<file path="config.mk">
export PLATFORM = ihp-sg13g2
export DESIGN_NAME = prog_loader
export DESIGN_NICKNAME = d
export VERILOG_FILES = /design/src/rtl/prog_loader.sv
export SDC_FILE = /design/constraint.sdc
export NUM_CORES = 1
export LEC_CHECK = 0
export BUFFER_PORTS_ARGS = -buffer_cell sg13g2_buf_2
export CAP_MARGIN = 40
export CORE_MARGIN = 17
export CORE_UTILIZATION = 25
export CTS_CLUSTER_SIZE = 4
export DETAILED_ROUTE_END_ITERATION = 7
export SETUP_SLACK_MARGIN = 0.1
export SLEW_MARGIN = 5
export SYNTH_ARGS = -nofsm -noshare
export SYNTH_HDL_FRONTEND = slang
export SYNTH_SLANG_ARGS = --single-unit
</file>
<file path="constraint.sdc">
create_clock -name clk -period 2.3 [get_ports clk]
set_clock_uncertainty 0.1 [all_clocks]
set_input_delay 0 -clock clk [delete_from_list [all_inputs] [get_ports clk]]
set_output_delay 0 -clock clk [all_outputs]
set_load 0.03 [all_outputs]
</file>
<file path="src/rtl/prog_loader.sv">
// Program loader: streams words into instruction memory, zero-fills the remainder,
// then releases the core from reset and supervises its run until halt or budget expiry.
module prog_loader #(
    parameter int ADDR_W  = 10,
    parameter int DATA_W  = 32,
    parameter int MAX_RUN = 1000
) (
    input  logic              clk,
    input  logic              rst,
    input  logic              start,
    input  logic              in_valid,
    input  logic [DATA_W-1:0] in_data,
    input  logic              in_last,
    output logic              in_ready,
    output logic              mem_we,
    output logic [ADDR_W-1:0] mem_addr,
    output logic [DATA_W-1:0] mem_wdata,
    output logic              core_rst,
    output logic              core_stall,
    input  logic              halt,
    output logic              busy,
    output logic              done,
    output logic              timeout,
    output logic              err_overflow,
    output logic [ADDR_W:0]   word_count,
    output logic [31:0]       run_cycles
);
    localparam int              CNT_W      = ADDR_W + 1;
    localparam logic [ADDR_W:0] FULL_COUNT = CNT_W'(2 ** ADDR_W);
    localparam logic [31:0]     RUN_LAST   = 32'(MAX_RUN - 1);

    typedef enum logic [2:0] {
        S_IDLE,
        S_LOAD,
        S_FILL,
        S_RELEASE,
        S_RUN,
        S_DONE
    } state_t;

    state_t            state, state_nxt;
    logic [ADDR_W-1:0] ptr;
    logic              xfer, at_top, begin_load, budget_out;

    always_ff @(posedge clk or negedge rst) begin
        if (!rst) state <= S_IDLE;
        else      state <= state_nxt;
    end

    always_comb begin
        state_nxt  = state;
        xfer       = (state == S_LOAD) && in_valid;
        at_top     = (ptr == '1);
        begin_load = start && ((state == S_IDLE) || (state == S_DONE));
        budget_out = (run_cycles == RUN_LAST);
        in_ready   = (state == S_LOAD);
        busy       = (state == S_LOAD) || (state == S_FILL) ||
                     (state == S_RELEASE) || (state == S_RUN);
        done       = (state == S_DONE);
        core_stall = (state == S_DONE);
        // The core sees reset everywhere except while running and while parked in DONE.
        core_rst   = !((state == S_RUN) || (state == S_DONE));
        case (state)
            S_IDLE:    if (start) state_nxt = S_LOAD;
            S_LOAD: begin
                if (xfer) begin
                    if (at_top)       state_nxt = in_last ? S_RELEASE : S_IDLE;
                    else if (in_last) state_nxt = S_FILL;
                end
            end
            S_FILL:    if (at_top) state_nxt = S_RELEASE;
            S_RELEASE: state_nxt = S_RUN;
            S_RUN:     if (halt || budget_out) state_nxt = S_DONE;
            S_DONE:    if (start) state_nxt = S_LOAD;
            default:   state_nxt = S_IDLE;
        endcase
    end

    always_ff @(posedge clk or negedge rst) begin
        if (!rst) begin
            ptr          <= '0;
            mem_we       <= 1'b0;
            mem_addr     <= '0;
            mem_wdata    <= '0;
            word_count   <= '0;
            run_cycles   <= '0;
            timeout      <= 1'b0;
            err_overflow <= 1'b0;
        end else begin
            mem_we <= 1'b0;
            if (begin_load) begin
                ptr          <= '0;
                word_count   <= '0;
                run_cycles   <= '0;
                timeout      <= 1'b0;
                err_overflow <= 1'b0;
            end
            if (xfer) begin
                mem_we    <= 1'b1;
                mem_addr  <= ptr;
                mem_wdata <= in_data;
                ptr       <= ptr + 1'b1;
                if (word_count != FULL_COUNT) word_count <= word_count + 1'b1;
                if (at_top && !in_last)       err_overflow <= 1'b1;
            end
            if (state == S_FILL) begin
                mem_we    <= 1'b1;
                mem_addr  <= ptr;
                mem_wdata <= '0;
                ptr       <= ptr + 1'b1;
            end
            // The exit cycle of RUN is not counted, so a budget stop reads MAX_RUN-1.
            if (state == S_RUN && !halt) begin
                if (budget_out) timeout    <= 1'b1;
                else            run_cycles <= run_cycles + 32'd1;
            end
        end
    end
endmodule

</file>
==> metrics.csv, run 1 <==
stage,metric,value,unit
timing,fin crit period,1.718,ns
power_and_ir_drop,Clock power frac,0.259,
yosys,synth warn,1,
clocking,root buf cell,buf_8,
yosys,top cell type's share of synthesized area,0.5487,
floorplanning,initial cell density of the core,0.2568,
floorplanning,die span in x,223.9,um
timing,f_max,581.9,MHz
timing,final worst path period share,0.7472,
power_and_ir_drop,Net Sw Frac,0.2729,
global_route,largest net degree at the start of global routing,17,
setup_path,critical path type,flop to flop,
place,hpwl dp,16280,um
power_and_ir_drop,maximum vdd ir drop,5.073,mV
power_and_ir_drop,cell-internal power,4.488,mW
floorplanning,die area,50150,um2
floorplanning,area of the core,35120,um2
yosys,Synth area leaders,"dfrbpq_1 55%, mux2_1 8.0%, inv_1 4.5%",
timing,PnR worst setup slack,0.5815,ns
setup_path,crit path max fanout,8,
yosys,synthesized area,9019,um2
clocking,CTS tree,built,
timing,Final Slew Violations,0,
final_layout,share of cells above drive strength 1,0.2113,
timing,final hold vios,0,
floorplanning,Die H,223.9,um
detailed_routing,DR WL/cell,30.15,um
global_route,first-pass GRT wire length,32900,um
final_layout,Post-layout nets,753,
clocking,H-Tree Depth,4,
setup_path,CP endpoint kind,flop,
yosys,Yosys reg bits,101,
power_and_ir_drop,Leakage Power,1538,nW
final_layout,area of the multi-input gates,3346,um2
detailed_routing,ANT nets after route,0,
yosys,predominant post-synthesis flop cell,dfrbpq_1,
clocking,post-CTS setup buffers,0,
power_and_ir_drop,Flop pwr share,0.494,
timing,Worst-Margin Slew,0.4512,ns
floorplanning,I/O pin count,131,
yosys,Synth Net Count,556,
final_layout,ANT cells,0,
outcome,violated checks,fanout limit,
floorplanning,# rows,49,
detailed_routing,drt first pass iters,4,
yosys,Syn Inst Count,518,
place,Port-buffer cells,130,
timing,Final Setup Violations,0,
final_layout,Synth-to-Final Area Change,29.01,%
setup_path,startpoint types,flop,
yosys,"Seq/Total Area, Yosys",0.5487,
power_and_ir_drop,Pwr per Cell Area,530.6,nW/um2
timing,Fin Setup TNS,0,ns
timing,RSZ-0062 raised after global routing,no,
timing,Rel. slew slack,0.8201,
detailed_routing,Vias per Instance,5.997,
detailed_routing,First DRT Iteration DRCs,187,
clocking,total clock buffers created by CTS,17,
detailed_routing,DRC violation count after routing,0,
outcome,outcome,"finished, violations left",
global_route,Tot GR Track Use,0.05758,
global_route,GRT overflow,0,
yosys,Unique masters post-synth,29,
place,pre-CTS setup slack,0.5936,ns
final_layout,final instance count without filler cells,724,
clocking,number of gates resized after cts,0,
yosys,average size of a mapped cell,17.41,um2
timing,max-fanout violation count,1,
final_layout,sequential standard cell area,4948,um2
final_layout,Fillers,2266,
min_path,Hold Path Class,input port to flop,
global_route,initial antenna violation count,0,
setup_path,Worst EP required,2.38,ns
global_route,vias in the first global route,4436,
floorplanning,# Taps,0,
clocking,clk buf depth,2,
clocking,clock slew at reported path FFs,0.03,ns
power_and_ir_drop,Comb power frac,0.247,
place,dpl cells,659,
clocking,Clock Latency Late Sink,0.30,ns
place,GP Congestion,0.5567,
flow_run,max-cap violation count,0,
setup_path,WP data arrival,1.80,ns
detailed_routing,final WL,21830,um
yosys,Synth area leader,dfrbpq_1,
clocking,CTS Sinks,101,
detailed_routing,Vias,4342,
power_and_ir_drop,P_sw,1.685,mW
-- worst paths after layout --
path | endpoint | start | cells after the start | slack, ns
max in group asynchronous | run_cycles[29] | rst | 5 | 1.27
min in group asynchronous | mem_wdata[0] | rst | 2 | 0.22
min reg2reg | mem_addr[6] | mem_addr[6] | 2 | 0.18
max reg2reg | run_cycles[28] | run_cycles[7] | 5 | 0.58
max | run_cycles[28] | run_cycles[7] | 5 | 0.58
min | run_cycles[0] | halt | 5 | 0.04
-- power groups by stage --
stage               registers, mW  logic [mW]  clock network (mW)
floorplan                    3.30       0.685                   0
global placement             3.06        1.47                   0
detailed placement           3.07        1.49                   0
CTS                          3.04        1.53                1.64
global route                 3.08        1.66                1.70
finish                       3.05        1.52                1.60
-- Yosys cell counts (2+ instances only) --
cell and count:
inv_1 74, a21o_1 14, nand4_1 24, mux2_1 40, nand2b_1 4, o21ai_1 20
or3_1 2, buf_1 26, nor3_1 16, and2_1 10, nor4_2 3, nor4_1 10
nand3b_1 4, a21oi_1 15, nand2_1 20, xnor2_1 3, nor2b_1 5, nand3_1 29
a22oi_1 33, buf_8 3, and4_1 3, buf_2 7, nor2_1 40, xor2_1 4
dfrbpq_1 101, or2_1 4, or4_1 2
-- per-layer routing --
| metal | track usage | up-vias | routed length (um) |
|---|---|---|---|
| Metal5 | 0 | - | 16 |
| Metal4 | 0.0005217 | 4 | 266 |
| Metal3 | 0.09274 | 64 | 9772 |
| Metal2 | 0.1425 | 2018 | 11770 |
| Metal1 | - | 2256 | - |
-- cells by family (layout without fill, tap and decap cells) --
kind of cell	after synthesis	after routing	share of synthesized area
compound gates	83	83	0.09623
xor+xnor	7	7	0.01127
buf+inv	110	316	0.08048
flops	101	101	0.5487
mux	40	40	0.08048
simple gates	177	177	0.1829
-- layout make-up --
type                    instances  share of cell area
flip-flops and latches        101              0.4252
clock buffers                  17             0.06440
inverters                      74             0.03462
clock inverters                11            0.005146
repair buffers                214              0.1831
multi-input cells             307              0.2875
-- through the flow --
stage	power, mW	hold WS (ns)	utilization	cell area, um2
final	6.174	0.04196	0.3313	11640
after global routing	6.437	0.04288	0.3313	11640
after CTS	6.212	0.02535	0.3313	11640
after detailed placement	4.550	0.09301	0.2911	10220
after global placement	4.533	0.09039	0.2911	10220
after floorplan	3.985	-0.002992	-	9019
-- sequential cells by signal, summed over array words and instances, names as in the netlist --
name and cells:
err_overflow 1, mem_addr 10, mem_wdata 32, mem_we 1, ptr 10, run_cycles 32
state 3, timeout 1, word_count 11
-- cell usage in the layout, fill, tap and decap left out, types with 4 or more instances in the layout --
| cell type | instances |
|---|---|
| dlygate4sd3_1 | 37 |
| nand3b_1 | 4 |
| nor3_1 | 16 |
| inv_1 | 85 |
| a21oi_1 | 15 |
| a22oi_1 | 33 |
| a21o_1 | 14 |
| o21ai_1 | 20 |
| nand3_1 | 29 |
| nor2b_1 | 5 |
| nand4_1 | 24 |
| nor4_1 | 10 |
| mux2_1 | 40 |
| xor2_1 | 4 |
| dfrbpq_1 | 101 |
| or2_1 | 4 |
| and2_1 | 10 |
| buf_16 | 16 |
| nor2_1 | 40 |
| nand2b_1 | 4 |
| buf_2 | 133 |
| nand2_1 | 20 |
| buf_1 | 44 |
-- worst max-delay path, cell delays in order (launching register included) --
cell	delay (ns)
dfrbpq_1	0.24
nand4_1	0.26
nor4_2	0.39
buf_1	0.25
nand4_1	0.17
mux2_1	0.18
-- what timing repair did --
item,4_1_cts,5_1_grt
hold buffers,37,0
endpoints found under the setup margin,0,0
endpoints found under the hold margin,40,0
Power figures use the tool's default switching activity.
==> inputs of run 2 (changes only) <==
- ABC_AREA: not set -> 1
- clock period: 2.3 -> 1.8 ns (I/O delays scaled with it)
==> run 2 against run 1 <==
The run ends with hold timing, fanout limit unresolved. Total power is 31% higher. First-iteration DRC count is 50% higher. Wire length is 4.1% lower. Synthesized area is 5.4% lower. Cell count is 17% higher. Synthesized cell count is 7.1% higher. Sequential power is 30% higher. Non-clock buffer count is 64 higher. Highest routed layer unchanged.
==> metrics.csv, run 2 <==
stage,metric,value,unit,change
yosys,top cell type's share of synthesized area,0.5800,,was 0.5487
setup_path,WP data arrival,1.85,ns,was 1.80 ns
timing,Worst-Margin Slew,0.2229,ns,was 0.4512 ns
detailed_routing,drt first pass iters,4,,unchanged
final_layout,share of cells above drive strength 1,0.2509,,was 0.2113
yosys,Syn Inst Count,555,,was 518
clocking,clock slew at reported path FFs,0.03,ns,about the same
final_layout,Post-layout nets,874,,was 753
timing,Final Setup Violations,0,,unchanged
clocking,CTS Sinks,101,,unchanged
final_layout,ANT cells,0,,unchanged
clocking,H-Tree Depth,4,,unchanged
setup_path,critical path type,flop to flop,,unchanged
timing,final hold vios,1,,was 0
clocking,Clock Latency Late Sink,0.31,ns,was 0.30 ns
timing,Rel. slew slack,0.9111,,was 0.8201
final_layout,fin util,0.3589,,was 0.3313
setup_path,max incr delay on CP,0.20,ns,was 0.39 ns
floorplanning,# rows,48,,was 49
global_route,GRT overflow,0,,unchanged
floorplanning,Die H,218.7,um,was 223.9 um
power_and_ir_drop,maximum vdd ir drop,8.563,mV,was 5.073 mV
clocking,root buf cell,buf_8,,unchanged
place,GP Congestion,0.5064,,was 0.5567
detailed_routing,Vias,4623,,was 4342
setup_path,CP max stage cell,dfrbpq_2,,was nor4_2
setup_path,most frequent CP cell,buf_1,,was nand4_1
setup_path,Worst EP required,1.87,ns,was 2.38 ns
global_route,vias in the first global route,4637,,was 4436
floorplanning,die area,47840,um2,was 50150 um2
yosys,average size of a mapped cell,15.37,um2,was 17.41 um2
yosys,"count leader, synth",nand2_1,,was dfrbpq_1
min_path,Hold Path Class,input port to flop,,unchanged
yosys,Yosys reg bits,101,,unchanged
final_layout,biggest regs,"mem_wdata x32, run_cycles x32, word_count x11",,unchanged
yosys,synthesized area,8531,um2,was 9019 um2
place,hpwl dp,15340,um,was 16280 um
power_and_ir_drop,Tot Pwr,8.108,mW,was 6.174 mW
floorplanning,initial cell density of the core,0.2551,,was 0.2568
power_and_ir_drop,Leakage Power,1415,nW,was 1538 nW
yosys,Unique masters post-synth,22,,was 29
yosys,synth warn,1,,unchanged
clocking,total clock buffers created by CTS,17,,unchanged
timing,Min Hold Slack,-0.004131,ns,was 0.04196 ns
detailed_routing,Vias per Instance,5.471,,was 5.997
timing,RSZ-0062 raised after global routing,yes,,was no
final_layout,most frequent cells in the layout,"138 x buf_2, 105 x inv_1, 102 x buf_1, 93 x nand2_1, 93 x dfrbpq_1",,"was 133 x buf_2, 101 x dfrbpq_1, 85 x inv_1, 44 x buf_1"
floorplanning,I/O pin count,131,,unchanged
clocking,CTS tree,built,,unchanged
global_route,initial antenna violation count,0,,unchanged
detailed_routing,WL Metal4,294,um,was 266 um
yosys,"Seq/Total Area, Yosys",0.5800,,was 0.5487
timing,f_max,564.0,MHz,was 581.9 MHz
yosys,Synth Net Count,593,,was 556
floorplanning,area of the core,33440,um2,was 35120 um2
setup_path,crit path cell chain,inv_4 > nand2_2 > nor3_2 > nand3_1 > buf_1 > buf_1 > buf_1 > buf_1 > buf_1 > buf_1 > buf_1 > buf_1 > buf_1 > buf_1 > buf_1 > buf_2 > inv_2 > o21ai_1 > a21oi_1,,was nand4_1 > nor4_2 > buf_1 > nand4_1 > mux2_1
place,Port-buffer cells,130,,unchanged
detailed_routing,DR WL/cell,24.78,um,was 30.15 um
final_layout,Fillers,2142,,was 2266
outcome,outcome,"finished, violations left",,unchanged
detailed_routing,Metal2 WL,11000,um,was 11770 um
global_route,first-pass GRT wire length,31110,um,was 32900 um
detailed_routing,ANT nets after route,0,,unchanged
timing,max-fanout violation count,1,,unchanged
power_and_ir_drop,Pwr per Cell Area,675.5,nW/um2,was 530.6 nW/um2
floorplanning,# Taps,0,,unchanged
flow_run,max-cap violation count,0,,unchanged
floorplanning,die span in x,218.7,um,was 223.9 um
setup_path,crit path max fanout,5,,was 8
yosys,Synth area leader,dfrbpq_1,,unchanged
clocking,clk buf depth,2,,unchanged
outcome,violated checks,"hold timing, fanout limit",,was fanout limit
detailed_routing,DRC violation count after routing,0,,unchanged
detailed_routing,Metal3 routed WL,9610,um,was 9772 um
yosys,predominant post-synthesis flop cell,dfrbpq_1,,unchanged
final_layout,Synth-to-Final Area Change,40.69,%,was 29.01%
global_route,Tot GR Track Use,0.05670,,was 0.05758
timing,final worst path period share,0.9851,,was 0.7472
yosys,Post-synth top cells,"103 x nand2_1, 102 x inv_1, 101 x dfrbpq_1, 72 x o21ai_1, 45 x nor2_1",,"was 101 x dfrbpq_1, 74 x inv_1, 40 x mux2_1, 40 x nor2_1, 33 x a22oi_1"
setup_path,startpoint types,flop,,unchanged
setup_path,flop-to-flop setup slack,0.03,ns,was 0.58 ns
timing,fin crit period,1.773,ns,was 1.718 ns
final_layout,"commonest non-fill, non-tap cell in the layout",buf_2,,unchanged
setup_path,CP endpoint kind,flop,,unchanged
timing,Final Slew Violations,0,,unchanged
detailed_routing,final WL,20940,um,was 21830 um
detailed_routing,First DRT Iteration DRCs,280,,was 187
global_route,largest net degree at the start of global routing,17,,unchanged
yosys,Synth area leaders,"dfrbpq_1 58%, nand2_1 8.8%, o21ai_1 7.7%",,"was dfrbpq_1 55%, mux2_1 8.0%, inv_1 4.5%"
==> run 2: per-stage QoR <==
| step | setup TNS [ns] | cells | cell area (um2) | worst slack [ns] |
|---|---|---|---|---|
| after detailed placement | -0.04834 | 728 | 10040 | -0.03182 |
| after floorplan | -0.03068 | 555 | 8542 | -0.01272 |
| after global placement | 0 | 728 | 10040 | 0.02024 |
| after global routing | -0.3385 | 845 | 12000 | -0.05584 |
| after CTS | 0 | 828 | 11730 | 0.09172 |
| final | 0 | 845 | 12000 | 0.02687 |
==> run 2: worst paths after layout <==
path,depth (start not counted),end,startpoint
setup / recovery,19,run_cycles[5],state[1]
min in group asynchronous,3,ptr[0],rst
setup reg to reg,19,run_cycles[5],state[1]
max in group asynchronous,4,word_count[10],rst
hold reg to reg,2,mem_addr[5],mem_addr[5]
hold / removal,7,word_count[6],in_valid
==> run 2: cell families (layout without fill, tap and decap cells) <==
kind of cell / count (synthesis) / after routing / share of synthesized area
AO/OA/AOI/OAI: 107 / 107 / 0.1178
XOR/XNOR: 3 / 3 / 0.005104
buffers and inverters: 119 / 409 / 0.07997
flip-flops: 101 / 101 / 0.5800
AND/OR/NAND/NOR: 225 / 225 / 0.2172
==> run 2: timing repair <==
| action | in CTS | in global routing |
|---|---|---|
| setup endpoints to repair | 16 | 62 |
| pin swaps | 8 | 15 |
| setup buffers | 36 | 17 |
| hold buffers | 36 | 0 |
| endpoints found under the hold margin | 44 | 0 |
| gates resized for setup | 5 | 39 |
==> run 2: routing by layer <==
layer / GRT usage / part of all wire / up-vias
Metal3: 0.09520 / 0.46 / 91
Metal5: 0 / 0.0017 / -
Metal1: - / - / 2451
Metal2: 0.1357 / 0.53 / 2079
Metal4: 0 / 0.014 / 2
==> run 2: critical path, delay by kind of cell (launching register included) <==
kind                   cells  cell delay (ns)
buffers and inverters     14             0.93
and+or+nand+nor            3             0.31
DFF                        1             0.20
AOI/OAI and AO/OA          2             0.12
==> run 2: final cells by class <==
cell class,count,area (um2),share of cell area
flip-flops and latches,101,4962,0.4135
clock buffers,17,749.3,0.06243
clock inverters,11,59.88,0.004989
repair buffers,278,2618,0.2181
multi-input cells,335,3028,0.2523
inverters,103,584.2,0.04868
==> run 2: power by group <==
part / switching [mW] / internal, mW
registers: 0.189 / 3.79
logic: 1.41 / 0.698
clock network: 0.664 / 1.35
total: 2.27 / 5.84
==> inputs of run 3 (changes only) <==
- GPL_ROUTABILITY_DRIVEN: not set -> 0
- HOLD_SLACK_MARGIN: not set -> 0.05
- MAX_ROUTING_LAYER: not set -> Metal4
==> run 3 against run 2 <==
Critical endpoint unchanged. Final area is 0.18% higher. First-iteration DRC count is 14% lower. Fmax hardly changed. Global-route usage is 2.2 points higher. Largest power group unchanged. Count of clock-buffer cells in the layout stayed put. Sequential power hardly changed. Register-to-register slack hardly changed. Non-clock buffer count is 2 higher. Critical path type unchanged. Flip-flop and latch count stayed put. Largest cell class unchanged. Critical path depth stayed put. The run ends with fanout limit unresolved.
==> metrics.csv, run 3 (synthesized netlist as in run 2, its figures left out) <==
stage,metric,value,unit,change
final_layout,ANT cells,0,,unchanged
timing,Final Slew Violations,0,,unchanged
timing,final hold vios,0,,was 1
global_route,vias in the first global route,4664,,was 4637
final_layout,Synth-to-Final Area Change,40.94,%,was 40.69%
setup_path,flop-to-flop setup slack,0.03,ns,about the same
detailed_routing,Vias per Instance,5.484,,was 5.471
final_layout,share of cells above drive strength 1,0.2515,,was 0.2509
detailed_routing,DR WL/cell,24.72,um,was 24.78 um
floorplanning,# Taps,0,,unchanged
final_layout,most frequent cells in the layout,"139 x buf_2, 105 x inv_1, 102 x buf_1, 93 x dfrbpq_1, 92 x nand2_1",,"was 138 x buf_2, 105 x inv_1, 102 x buf_1, 93 x nand2_1, 93 x dfrbpq_1"
floorplanning,I/O pin count,131,,unchanged
global_route,largest net degree at the start of global routing,17,,unchanged
setup_path,critical path type,flop to flop,,unchanged
flow_run,max-cap violation count,0,,unchanged
place,dpl cells,728,,unchanged
timing,fin crit period,1.773,ns,about the same
setup_path,startpoint types,flop,,unchanged
clocking,total clock buffers created by CTS,17,,unchanged
timing,max-fanout violation count,1,,unchanged
final_layout,fin util,0.3595,,was 0.3589
clocking,root buf cell,buf_8,,unchanged
power_and_ir_drop,Clock power frac,0.248,,about the same
timing,RSZ-0062 raised after global routing,yes,,unchanged
outcome,violated checks,fanout limit,,"was hold timing, fanout limit"
clocking,clk buf depth,2,,unchanged
place,hpwl dp,15340,um,unchanged
clocking,Clock Latency Late Sink,0.31,ns,about the same
global_route,initial antenna violation count,0,,unchanged
setup_path,CP endpoint kind,flop,,unchanged
final_layout,biggest regs,"mem_wdata x32, run_cycles x32, word_count x11",,unchanged
clocking,clock slew at reported path FFs,0.03,ns,about the same
floorplanning,die span in x,218.7,um,unchanged
power_and_ir_drop,Pwr per Cell Area,675.6,nW/um2,was 675.5 nW/um2
timing,f_max,563.9,MHz,was 564.0 MHz
detailed_routing,ANT nets after route,0,,unchanged
final_layout,"commonest non-fill, non-tap cell in the layout",buf_2,,unchanged
detailed_routing,drt first pass iters,4,,unchanged
final_layout,final instance count without filler cells,847,,was 845
floorplanning,Die H,218.7,um,unchanged
power_and_ir_drop,cell-internal power,5.854,mW,was 5.839 mW
global_route,GRT overflow,0,,unchanged
place,Port-buffer cells,130,,unchanged
floorplanning,initial cell density of the core,0.2551,,unchanged
floorplanning,die area,47840,um2,unchanged
outcome,outcome,"finished, violations left",,unchanged
power_and_ir_drop,Leakage Power,1414,nW,was 1415 nW
timing,Rel. slew slack,0.9095,,was 0.9111
floorplanning,area of the core,33440,um2,unchanged
power_and_ir_drop,P_sw,2.268,mW,about the same
clocking,H-Tree Depth,4,,unchanged
setup_path,Worst EP required,1.87,ns,about the same
place,pre-CTS setup slack,-0.03182,ns,unchanged
detailed_routing,DRC violation count after routing,0,,unchanged
power_and_ir_drop,Flop pwr share,0.490,,was 0.491
setup_path,crit path max fanout,5,,unchanged
global_route,Tot GR Track Use,0.07863,,was 0.05670
min_path,Hold Path Class,input port to flop,,unchanged
clocking,CTS Sinks,101,,unchanged
timing,PnR worst setup slack,0.02660,ns,was 0.02687 ns
detailed_routing,final WL,20930,um,was 20940 um
clocking,CTS tree,built,,unchanged
timing,Worst-Margin Slew,0.2270,ns,was 0.2229 ns
timing,final worst path period share,0.9852,,was 0.9851
global_route,first-pass GRT wire length,31170,um,was 31110 um
detailed_routing,First DRT Iteration DRCs,242,,was 280
power_and_ir_drop,maximum vdd ir drop,8.529,mV,was 8.563 mV
detailed_routing,Vias,4645,,was 4623
timing,Final Setup Violations,0,,unchanged
floorplanning,# rows,48,,unchanged
final_layout,Post-layout nets,876,,was 874
power_and_ir_drop,Net Sw Frac,0.2792,,was 0.2797
power_and_ir_drop,Comb power frac,0.262,,was 0.261
setup_path,WP data arrival,1.85,ns,about the same
run 3: routing by layer:
metal | wire length (um) | global-route usage
Metal3 | 9674 | 0.09520
Metal2 | 10840 | 0.1360
Metal5 | 0 | -
Metal4 | 421 | 0
run 3: layout make-up:
cell class	instances	area, um2
Timing Repair Buffer	280	2636
Inverter	103	584.2
Clock buffer	17	749.3
Multi-Input combinational cell	335	3032
Sequential cell	101	4962
Clock inverter	11	59.88
Fill cell	2145	21420
run 3: worst paths after layout:
kind                             startpoint            end  cells after the start
min in group asynchronous               rst         ptr[0]                      3
max in group asynchronous               rst   mem_wdata[9]                      4
worst min-delay path            in_data[11]  mem_wdata[11]                      4
worst max register to register     state[1]  run_cycles[5]                     19
worst min register to register  mem_addr[5]    mem_addr[5]                      2
worst max-delay path               state[1]  run_cycles[5]                     19
run 3: worst max-delay path: stages (launching register included):
cell and delay (ns):
dfrbpq_2 0.20, inv_4 0.04, nand2_2 0.05, nor3_2 0.13
nand3_1 0.13, buf_1 0.10, buf_1 0.06, buf_1 0.07
buf_1 0.07, buf_1 0.07, buf_1 0.06, buf_1 0.06
buf_1 0.06, buf_1 0.07, buf_1 0.07, buf_1 0.07
buf_2 0.08, inv_2 0.04, o21ai_1 0.06, a21oi_1 0.06
run 3: timing repair:
item                                    in CTS  in global routing
resized for setup                            5                 39
pin swaps                                    8                 15
setup buffers                               36                 17
hold endpoints to repair                    51                  0
hold buffers                                38                  0
endpoints found under the setup margin      16                 63
run 3: metrics by stage:
step	TNS (ns)	area [um2]	hold WS (ns)	power, mW
after global routing	-0.3407	12020	0.1392	8.460
final	0	12020	0.1534	8.124
after global placement	0	10040	0.07361	5.949
after CTS	0	11760	0.1069	8.113
after detailed placement	-0.04834	10040	0.07796	5.978
after floorplan	-0.03068	8542	-0.002992	5.151
run 3: power groups by stage:
stage	Clock [mW]	Combinational, mW	Sequential [mW]
floorplan	0	0.762	4.39
global placement	0	1.97	3.98
detailed placement	0	1.98	4.00
CTS	2.06	2.08	3.97
global route	2.13	2.32	4.02
finish	2.01	2.13	3.98
